--- src/rtl/mem_arb_pkg.sv ---
`default_nettype none
// ============================================================================
// Module      : mem_arb_pkg
// Description : Shared types and constants for the two-port memory bus
//               arbiter: FSM state encoding, default bus widths and the
//               requester index constants.
// Revision    : 1.0 - initial release
// ============================================================================
package mem_arb_pkg;

  // Default memory bus widths
  localparam int c_DEFAULT_ADDR_W = 16;
  localparam int c_DEFAULT_DATA_W = 16;

  // Requester indices
  localparam logic c_PORT_CPU    = 1'b0;
  localparam logic c_PORT_LOADER = 1'b1;

  // Transaction sequencer states
  typedef enum logic [1:0] {
    ST_IDLE   = 2'd0,
    ST_ACCESS = 2'd1,
    ST_RESP   = 2'd2
  } arb_state_e;

endpackage : mem_arb_pkg
`default_nettype wire

--- src/rtl/rr_pick2.sv ---
`default_nettype none
// ============================================================================
// Module      : rr_pick2
// Description : Combinational two-way round-robin picker. When both
//               requesters are eligible the one that was not granted last
//               wins; otherwise the single eligible requester is chosen.
// Ports       : eligible[1:0] - per-port eligibility
//               last_grant    - index of the most recent grant
//               grant_valid   - at least one port is eligible
//               grant_idx     - index of the chosen port
// Revision    : 1.0 - initial release
// ============================================================================
module rr_pick2
  import mem_arb_pkg::*;
(
  input  logic [1:0] eligible,
  input  logic       last_grant,
  output logic       grant_valid,
  output logic       grant_idx
);

  always_comb begin
    grant_valid = |eligible;
    grant_idx   = c_PORT_CPU;
    if (eligible == 2'b11) begin
      grant_idx = ~last_grant;
    end else if (eligible[1]) begin
      grant_idx = c_PORT_LOADER;
    end
  end

endmodule : rr_pick2
`default_nettype wire

--- src/rtl/mem_bus_arbiter.sv ---
`default_nettype none
// ============================================================================
// Module      : mem_bus_arbiter
// Description : Arbitrates a single-port synchronous-read memory between the
//               CPU load/store port (m0) and the debug/program loader (m1).
//               Every transaction walks IDLE -> ACCESS -> RESP, issuing
//               exactly one memory command, and completes with a one-cycle
//               ack three cycles after the request is accepted.
// Ports       : clk, rst                 - clock, synchronous active-high reset
//               mX_req/we/addr/wdata     - requester X command (held until ack)
//               mX_ack, mX_rdata         - completion pulse, held read data
//               mem_en/we/addr/wdata     - memory command outputs
//               mem_rdata                - memory read data (1-cycle latency)
//               owner                    - index of the most recent grant
//               busy                     - sequencer not in IDLE
// Revision    : 1.0 - initial release
// ============================================================================
module mem_bus_arbiter
  import mem_arb_pkg::*;
#(
  parameter int ADDR_W = c_DEFAULT_ADDR_W,
  parameter int DATA_W = c_DEFAULT_DATA_W
) (
  input  logic              clk,
  input  logic              rst,
  // requester 0 (CPU)
  input  logic              m0_req,
  input  logic              m0_we,
  input  logic [ADDR_W-1:0] m0_addr,
  input  logic [DATA_W-1:0] m0_wdata,
  output logic              m0_ack,
  output logic [DATA_W-1:0] m0_rdata,
  // requester 1 (loader)
  input  logic              m1_req,
  input  logic              m1_we,
  input  logic [ADDR_W-1:0] m1_addr,
  input  logic [DATA_W-1:0] m1_wdata,
  output logic              m1_ack,
  output logic [DATA_W-1:0] m1_rdata,
  // memory side
  output logic              mem_en,
  output logic              mem_we,
  output logic [ADDR_W-1:0] mem_addr,
  output logic [DATA_W-1:0] mem_wdata,
  input  logic [DATA_W-1:0] mem_rdata,
  // status
  output logic              owner,
  output logic              busy
);

  arb_state_e        state_q,      state_d;
  logic              last_grant_q, last_grant_d;
  logic              owner_q,      owner_d;
  logic              lat_we_q,     lat_we_d;
  logic              mem_en_q,     mem_en_d;
  logic              mem_we_q,     mem_we_d;
  logic [ADDR_W-1:0] mem_addr_q,   mem_addr_d;
  logic [DATA_W-1:0] mem_wdata_q,  mem_wdata_d;
  logic [1:0]        ack_q,        ack_d;
  logic [DATA_W-1:0] m0_rdata_q,   m0_rdata_d;
  logic [DATA_W-1:0] m1_rdata_q,   m1_rdata_d;
  logic              busy_q,       busy_d;

  logic [1:0]        w_eligible;
  logic              w_grant_valid;
  logic              w_grant_idx;

  // A port whose ack is high this cycle is still holding its old request;
  // masking it keeps that request from being granted a second time.
  assign w_eligible = {m1_req & ~ack_q[1], m0_req & ~ack_q[0]};

  rr_pick2 u_pick (
    .eligible    (w_eligible),
    .last_grant  (last_grant_q),
    .grant_valid (w_grant_valid),
    .grant_idx   (w_grant_idx)
  );

  always_comb begin
    state_d      = state_q;
    last_grant_d = last_grant_q;
    owner_d      = owner_q;
    lat_we_d     = lat_we_q;
    mem_en_d     = 1'b0;
    mem_we_d     = 1'b0;
    mem_addr_d   = mem_addr_q;
    mem_wdata_d  = mem_wdata_q;
    ack_d        = 2'b00;
    m0_rdata_d   = m0_rdata_q;
    m1_rdata_d   = m1_rdata_q;

    case (state_q)
      ST_IDLE: begin
        if (w_grant_valid) begin
          state_d      = ST_ACCESS;
          owner_d      = w_grant_idx;
          last_grant_d = w_grant_idx;
          // The address/data registers double as the request latches, so
          // the memory command outputs are registered and hold afterwards.
          lat_we_d     = w_grant_idx ? m1_we    : m0_we;
          mem_addr_d   = w_grant_idx ? m1_addr  : m0_addr;
          mem_wdata_d  = w_grant_idx ? m1_wdata : m0_wdata;
          mem_en_d     = 1'b1;
          mem_we_d     = w_grant_idx ? m1_we    : m0_we;
        end
      end

      ST_ACCESS: begin
        state_d = ST_RESP;
      end

      ST_RESP: begin
        // Memory data for the ACCESS-cycle command is valid now.
        state_d = ST_IDLE;
        if (owner_q) begin
          ack_d[1] = 1'b1;
          if (!lat_we_q) m1_rdata_d = mem_rdata;
        end else begin
          ack_d[0] = 1'b1;
          if (!lat_we_q) m0_rdata_d = mem_rdata;
        end
      end

      default: begin
        state_d = ST_IDLE;
      end
    endcase

    busy_d = (state_d != ST_IDLE);
  end

  always_ff @(posedge clk) begin
    if (rst) begin
      state_q      <= ST_IDLE;
      last_grant_q <= c_PORT_LOADER;  // port 0 wins the first contention
      owner_q      <= c_PORT_CPU;
      lat_we_q     <= 1'b0;
      mem_en_q     <= 1'b0;
      mem_we_q     <= 1'b0;
      mem_addr_q   <= '0;
      mem_wdata_q  <= '0;
      ack_q        <= 2'b00;
      m0_rdata_q   <= '0;
      m1_rdata_q   <= '0;
      busy_q       <= 1'b0;
    end else begin
      state_q      <= state_d;
      last_grant_q <= last_grant_d;
      owner_q      <= owner_d;
      lat_we_q     <= lat_we_d;
      mem_en_q     <= mem_en_d;
      mem_we_q     <= mem_we_d;
      mem_addr_q   <= mem_addr_d;
      mem_wdata_q  <= mem_wdata_d;
      ack_q        <= ack_d;
      m0_rdata_q   <= m0_rdata_d;
      m1_rdata_q   <= m1_rdata_d;
      busy_q       <= busy_d;
    end
  end

  assign m0_ack    = ack_q[0];
  assign m1_ack    = ack_q[1];
  assign m0_rdata  = m0_rdata_q;
  assign m1_rdata  = m1_rdata_q;
  assign mem_en    = mem_en_q;
  assign mem_we    = mem_we_q;
  assign mem_addr  = mem_addr_q;
  assign mem_wdata = mem_wdata_q;
  assign owner     = owner_q;
  assign busy      = busy_q;

endmodule : mem_bus_arbiter
`default_nettype wire
--- config.mk ---
export PLATFORM = asap7
export DESIGN_NAME = mem_bus_arbiter
export DESIGN_NICKNAME = d
export VERILOG_FILES = /design/src/rtl/mem_arb_pkg.sv /design/src/rtl/rr_pick2.sv /design/src/rtl/mem_bus_arbiter.sv
export SDC_FILE = /design/constraint.sdc
export NUM_CORES = 1
export LEC_CHECK = 0
export ABC_AREA = 0
export BUFFER_PORTS_ARGS = -buffer_cell BUFx2_ASAP7_75t_R
export CELL_PAD_IN_SITES_DETAIL_PLACEMENT = 0
export CELL_PAD_IN_SITES_GLOBAL_PLACEMENT = 1
export CORE_MARGIN = 2.5
export CORE_UTILIZATION = 34
export CORNER = TC
export DETAILED_ROUTE_END_ITERATION = 16
export HOLD_SLACK_MARGIN = 3.0
export PLACE_DENSITY_LB_ADDON = 0.1
export SYNTH_ARGS = -nofsm -noshare
export SYNTH_HDL_FRONTEND = slang
export SYNTH_SLANG_ARGS = --single-unit
--- constraint.sdc ---
# times in ps, capacitances in fF
create_clock -name clk -period 210 [get_ports clk]
set_clock_uncertainty 5 [all_clocks]
set_input_delay 10.5 -clock clk [delete_from_list [all_inputs] [get_ports clk]]
set_output_delay 10.5 -clock clk [all_outputs]
set_load 1 [all_outputs]
==> flow_summary.toml, run 1 <==
[setup_path]
reg2reg_from = "state_q[1]"
startpoint = "state_q[1]"
cp_max_fo = 18
worst-r2r-setup-slack_ps = -21
cp.arrival_ps = 284
critPathRequiredTime_ps = 263
path_class = "reg -> reg"
worst_setup_path_start_kind = "flop"
end_kind = "flop"

[placement]
dp_slack_ps = -19.0
placed_cell_area_um2 = 62.8
gp_congestion = 0.557
dp.final_hpwl_mm = 1.09
port-buffer-count = 155

[routing]
route.vias.total = 4340
drt-pass1-iter-count = 3
viasPerCell = 5.69
wirelength_mm = 1.46
drt-initial-drc-count = 141
detail_route.wl_per_cell_um = 1.91
antenna_left = 0
drc = 0

[finish]
layout-drive-gt1-share = 0.632
finish.utilization = 0.530
antenna_cells = 0
area_growth_pct = 49.1
nNetsFinal = 758
design_area_um2 = 73.7

[global_route]
grt_max_degree = 50
grt_pass1_vias = 4120
grt_usage = 0.0596
overflow = 0
grt_first_pass_wirelength_mm = 2.19

[logic_synthesis]
yosys.area.top_type_share = 0.436
syn_avg_cell_area_um2 = 0.125
synth_fp_nets = 481
synth_area_leaders = "DFFHQNx1, OA211x2, NAND2x1, AND2x2, INVx1"
synthDistinctLibCells = 24
synth_area_um2 = 49.4
synth_cells = 395
synth_warnings = 1
ys_ff_latch = 74
ys_seq_area_frac = 0.436
yosysTopAreaCell = "DFFHQNx1"

[timing]
max_freq_mhz = 4320
timing.final.ws_setup_ps = -21.3
fin_crit_ps = 231
worstMarginPinSlew_ps = 66.0
hold_viol_final = 0
rsz0062_at_grt = "yes"
max_slew_margin = 0.794
finalCritPeriodShare = 1.10
hold_slack_ps = 6.75
setup_viol = 69
slew_violations = 0

[floorplan]
boundaryPins = 156
die-height_um = 17.1
die_w_um = 17.1
die-area_um2 = 291
core_um2 = 139
row_count = 43
initial_core_util = 0.355

[worst_hold_path]
hold_path.class = "in -> reg"
worstHoldStart = "mem_rdata[7]"

[cts]
clkLatencyLatePin_ps = 63
htreeDepth = 3
clk_pin_slew_ps = 24
clock-sinks = 74
tritoncts = "built"
cts_root_buf = "BUFx4"
clockBufferDepth = 2
cts_made_buffers = 9

[run]
cap_violations = 0

[power_and_ir_drop]
power.density_mw_per_mm2 = 14800
ir_drop_mv = 5.09
leakagePower_nw = 69.1

[status]
outcome = "finished, violations left"
violations = "setup timing"
final timing paths:
path / end / depth (start not counted)
min: m1_rdata[7] / 4
min reg2reg: ack_q[0] / 1
max reg2reg: mem_addr[9] / 5
max: mem_addr[9] / 5
final cells by class:
| type | instances | area (µm²) |
|---|---|---|
| clock buffer | 13 | 1.71 |
| clock inverter | 3 | 0.219 |
| fill | 761 | 65.4 |
| inverter | 76 | 3.37 |
| multi-input combinational | 218 | 21.6 |
| sequential | 74 | 21.6 |
| tap | 86 | 2.51 |
| timing repair buffer | 293 | 22.7 |
timing repair:
item                       CTS  global route
cloned                       4             1
setup buffers                1             1
setup endpoints to repair   69            69
pin swaps                   22             7
hold endpoints to repair    71             6
hold buffers               103             5
gates resized for setup      2             6
placed cells by master (no fill, tap or decap):
cell and n:
BUFx4 10, INVx2 1, BUFx3 10, NAND2x2 7, AOI21x1 1, DFFHQNx1 74
BUFx2 269, NOR2x2 1, OR3x1 1, OR2x2 1, BUFx12f 1, AO21x1 33
AND3x1 1, INVx1 74, AO21x2 2, BUFx6f 14, OR4x2 2, NOR2x1 2
BUFx10 1, INVx3 4, OA211x2 65, BUFx24 1, AND4x1 1, OR4x1 1
OA21x2 2, AND2x2 37, NAND2x1 61
cells by family (layout without fill, tap and decap cells):
kind of cell	Yosys count	after routing	synth area share
buf+inv	103	385	0.135
flops	74	74	0.436
simple gates	115	115	0.206
compound gates	103	103	0.222
worst max-delay path: stages, from the launching register on:
cell,delay [ps]
DFFHQNx1,72
NAND2x1,17
AO21x2,39
BUFx6f,30
AO21x1,26
OA211x2,30
Yosys cell counts, drive strengths merged:
cell and instances:
INV 76, DFFHQN 74, NAND2 68, OA211 65, AND2 37, AO21 35, BUF 27, NOR2 3
OR4 3, OA21 2, AND3 1, AND4 1, AOI21 1, OR2 1, OR3 1
where the power goes:
group	internal, mW	total (mW)	switching, mW
combinational	0.174	0.291	0.117
sequential	0.464	0.488	0.0237
clock	0.159	0.311	0.152
total	0.797	1.09	0.292
metrics by stage:
step                TNS (ps)  power (mW)  cells
floorplan               -528       0.687    395
global placement        -653       0.759    632
global route           -1397        1.13    763
detailed placement      -767       0.759    632
CTS                     -855        1.09    756
finish                  -925        1.09    763
state kept, by name (all words and copies together) (netlist names):
name and count:
ack_q 2, busy 1, last_grant_q 1, lat_we_q 1, m0_rdata 16, m1_rdata 16, mem_addr 16, mem_en 1
mem_wdata 16, mem_we 1, owner 1, state_q 2
routing by layer:
layer / track usage / up-vias / routed length (µm)
M7: 0 / - / 0
M6: 0 / 0 / 0
M5: 0.0320 / 0 / 125
M4: 0.0376 / 94 / 175
M3: 0.101 / 248 / 575
M2: 0.125 / 2181 / 578
M1: - / 1817 / -
(Power assumes the default switching activity.)
==> inputs of run 2 (changes only) <==
- clock period: 210 -> 190 ps (I/O delays scaled with it)
==> run 2 against run 1 <==
The run still ends with setup timing unresolved. Sequential power grew 10%. Power is 15% higher. Final cell count rose by 5.1%. Die area unchanged. Largest cell class unchanged. Highest routed layer unchanged.
==> flow_summary.toml, run 2 (synthesized netlist as in run 1, its figures left out) <==
[status]
outcome = "finished, violations left"
violations = "setup timing"

[cts]
clockBufferDepth = 2
clock-sinks = 74
cts_made_buffers = 9
cts_root_buf = "BUFx4"
htreeDepth = 3
clk_pin_slew_ps = 23
tritoncts = "built"
clkLatencyLatePin_ps = 63

[timing]
max_freq_mhz = 4380
max_slew_margin = 0.821
hold_slack_ps = 6.59
worstMarginPinSlew_ps = 57.1
finalCritPeriodShare = 1.20
rsz0062_at_grt = "yes"
timing.final.ws_setup_ps = -38.3
hold_viol_final = 0
setup_viol = 70
slew_violations = 0
fin_crit_ps = 228

[power_and_ir_drop]
finalPower_mw = 1.25
leakagePower_nw = 72.8
power.density_mw_per_mm2 = 16200
ir_drop_mv = 6.73

[finish]
nNetsFinal = 797
nFillCells = 733
design_area_um2 = 77.1
finish.utilization = 0.554
layout-drive-gt1-share = 0.647
layout_commonest_cell = "BUFx2"
antenna_cells = 0
layout_common_cells = "BUFx2, INVx1, DFFHQNx1"
area_growth_pct = 55.9

[floorplan]
die-height_um = 17.1
die_w_um = 17.1
die-area_um2 = 291
row_count = 43
boundaryPins = 156
core_um2 = 139
initial_core_util = 0.355

[placement]
placed_cell_area_um2 = 62.6
dp.final_hpwl_mm = 1.06
gp_congestion = 0.536
port-buffer-count = 155

[routing]
viasPerCell = 5.53
drt-pass1-iter-count = 3
antenna_left = 0
drc = 0
wirelength_mm = 1.50
drt-initial-drc-count = 100
route.vias.total = 4435
detail_route.wl_per_cell_um = 1.87

[global_route]
overflow = 0
grtUsagem2 = 0.115
grt-busiest-layer = "M2"
grt_first_pass_wirelength_mm = 2.16
grt_max_degree = 28
grt_use_m3 = 0.102
use_m4 = 0.0453
grt_usage = 0.0595
grt_pass1_vias = 4208

[setup_path]
path_class = "reg -> reg"
critPathMaxStageDelay_ps = 70
cp_slowest_cell = "DFFHQNx1"
cp_cell_sequence = "NAND2x1, AO21x2, BUFx6f, BUFx12f, AO21x1, OA211x2"
critPathRequiredTime_ps = 243
end_kind = "flop"
cp_max_fo = 6
cp.arrival_ps = 282
crit_family = "compound AO/OA/AOI/OAI gates"
worst_setup_path_start_kind = "flop"
path_buf_inv = 2

[worst_hold_path]
hold_path.class = "in -> reg"

[run]
cap_violations = 0
## run 2: worst paths after layout
check / startpoint / endpoint / slack [ps] / depth (start not counted)
min reg2reg: state_q[0] / ack_q[0] / 63 / 1
max reg2reg: state_q[1] / mem_wdata[4] / -38 / 6
max: state_q[1] / mem_wdata[4] / -38 / 6
min: m1_wdata[14] / mem_wdata[14] / 7 / 4
## run 2: timing repair
action | 4_1_cts | 5_1_grt
hold buffers | 113 | 33
gates cloned | 4 | 3
pin swaps | 2 | 9
endpoints found under the setup margin | 72 | 72
endpoints found under the hold margin | 73 | 27
gates resized for setup | 7 | 12
setup buffers | 1 | 2
## run 2: cell type report
| class | count | area, µm² | share of cell area |
|---|---|---|---|
| clock buffers | 14 | 1.95 | 0.0253 |
| clock inverters | 2 | 0.146 | 0.00189 |
| inverters | 76 | 3.37 | 0.0437 |
| multi-input cells | 218 | 21.5 | 0.279 |
| flip-flops and latches | 74 | 21.6 | 0.280 |
| well taps | 86 | 2.51 | 0.0325 |
| repair buffers | 332 | 26.1 | 0.338 |
## run 2: tightest hold or removal path, delay by kind of cell
kind,cells,cell delay [ps]
AOI/OAI and AO/OA,2,48
buffers and inverters,2,31
## run 2: stage by stage
| stage | setup slack (ps) | TNS (ps) | instances |
|---|---|---|---|
| after detailed placement | -37.2 | -2175 | 631 |
| final | -38.3 | -2346 | 802 |
| after global placement | -35.7 | -2142 | 631 |
| after global routing | -45.0 | -2819 | 802 |
| after floorplan | -30.4 | -1844 | 395 |
| after CTS | -37.2 | -2349 | 764 |
## run 2: layer usage
| metal | share of wire | wire [µm] | vias up |
|---|---|---|---|
| M1 | - | - | 1895 |
| M2 | 0.36 | 541 | 2185 |
| M3 | 0.41 | 610 | 264 |
| M4 | 0.14 | 217 | 91 |
| M5 | 0.087 | 131 | 0 |
| M6 | 0 | 0 | 0 |
| M7 | 0 | 0 | - |
## run 2: report_power, final
part | internal (mW) | switching, mW | leakage (nW)
logic | 0.210 | 0.135 | 53.5
registers | 0.513 | 0.0260 | 16.6
clock network | 0.200 | 0.164 | 2.76
total | 0.923 | 0.325 | 72.8
==> inputs of run 3 (changes only) <==
- SKIP_CTS_REPAIR_TIMING: unset -> 1
==> run 3 against run 2 <==
Combinational power is 5% lower. Sequential power barely moved. Final area down 2.4%. Final cell count fell by 2.5%. Wire length is 3.2% lower. Hold slack worse by 17 ps. Clock-buffer cell count unchanged. The flow finishes with violations (hold timing, setup timing). Utilization is 1.3 points lower. Sequential share of layout area increased by 0.68 points.
==> flow_summary.toml, run 3 (synthesized netlist as in run 1, its figures left out) <==
[run]
cap_violations = 0

[status]
outcome = "finished, violations left"
violations = "hold timing, setup timing"

[routing]
drt-initial-drc-count = 98
drc = 0
viasPerCell = 5.55
detail_route.wl_per_cell_um = 1.86
wirelength_mm = 1.45
antenna_left = 0
drt-pass1-iter-count = 3
route.vias.total = 4344

[global_route]
grt_max_degree = 28
grt_usage = 0.0554
overflow = 0
grt_pass1_vias = 3661
grt_first_pass_wirelength_mm = 1.97

[timing]
hold_slack_ps = -10.3
setup_viol = 71
worstMarginPinSlew_ps = 66.6
setup_tns_ps = -2298
max_slew_margin = 0.792
rsz0062_at_grt = "yes"
hold_viol_final = 19
finalCritPeriodShare = 1.21
fin_crit_ps = 230
timing.final.ws_setup_ps = -39.8
slew_violations = 0
max_freq_mhz = 4350

[finish]
nFillCells = 740
layout-drive-gt1-share = 0.635
antenna_cells = 0
multi_input_area_um2 = 21.4
layout_common_cells = "BUFx2, INVx1, DFFHQNx1"
nNetsFinal = 777
register_area_um2 = 21.6
area_growth_pct = 52.3
layout_commonest_cell = "BUFx2"
design_area_um2 = 75.3

[setup_path]
worst-r2r-setup-slack_ps = -40
end_kind = "flop"
cp.arrival_ps = 283
critPathRequiredTime_ps = 244
cp_max_fo = 23
worst_setup_path_start_kind = "flop"
path_class = "reg -> reg"

[cts]
htreeDepth = 3
cts_root_buf = "BUFx4"
clkLatencyLatePin_ps = 63
cts_made_buffers = 9
clock-sinks = 74
clockBufferDepth = 2
tritoncts = "built"
clk_pin_slew_ps = 24

[floorplan]
boundaryPins = 156
die-area_um2 = 291
core_um2 = 139
die-height_um = 17.1
die_w_um = 17.1
row_count = 43
initial_core_util = 0.355

[worst_hold_path]
hold_path.class = "in -> reg"

[power_and_ir_drop]
power.density_mw_per_mm2 = 16400
leakagePower_nw = 70.7
ir_drop_mv = 7.05

[placement]
gp_congestion = 0.536
dp.final_hpwl_mm = 1.06
placed_cell_area_um2 = 62.6
port-buffer-count = 155
==> run 3: cell types whose count changed in the layout (fill, tap and decap cells not counted) <==
cell	before	now
BUFx6f	13	9
NAND2x2	3	2
NAND2x1	65	66
BUFx2	303	288
BUFx3	12	11
==> run 3: area by class of cell <==
class	instances	share of cell area
Clock buffer	14	0.0260
Clock inverter	2	0.00194
Inverter	76	0.0447
Multi-Input combinational cell	218	0.285
Sequential cell	74	0.287
Tap cell	86	0.0333
Timing Repair Buffer	312	0.323
==> run 3: final timing paths <==
path,from,endpoint,cells past startpoint
setup reg to reg,state_q[1],mem_addr[5],5
hold reg to reg,state_q[0],ack_q[0],1
setup / recovery,state_q[1],mem_addr[5],5
hold / removal,m0_wdata[7],mem_wdata[7],3
==> run 3: critical path, stage by stage (launching register included) <==
cell      delay (ps)
DFFHQNx1          70
NAND2x1           17
AO21x2            37
BUFx10            33
AO21x1            27
OA211x2           30
==> run 3: metal layers <==
metal	vias up	part of all wire	global-route usage	wire (µm)
M6	0	0	0	0
M4	92	0.16	0.0564	230
M7	-	0	0	0
M2	2153	0.35	0.100	511
M5	0	0.090	0.0377	131
M1	1855	-	-	-
M3	244	0.40	0.0852	580
==> run 3: report_power, final <==
group	internal, mW	leakage, nW	total, mW	switching [mW]
sequential	0.513	16.6	0.538	0.0257
combinational	0.198	51.4	0.329	0.130
clock	0.200	2.76	0.365	0.165
total	0.911	70.7	1.23	0.321
==> run 3: metrics by stage <==
step	hold slack, ps	cells	utilization	power (mW)	setup slack, ps
after floorplan	1.72	395	-	0.761	-30.4
after global placement	31.6	631	0.450	0.836	-35.7
after detailed placement	31.7	631	0.450	0.836	-37.2
after CTS	-40.3	647	0.465	1.19	-38.8
after global routing	-14.8	782	0.541	1.27	-48.1
final	-10.3	782	0.541	1.23	-39.8
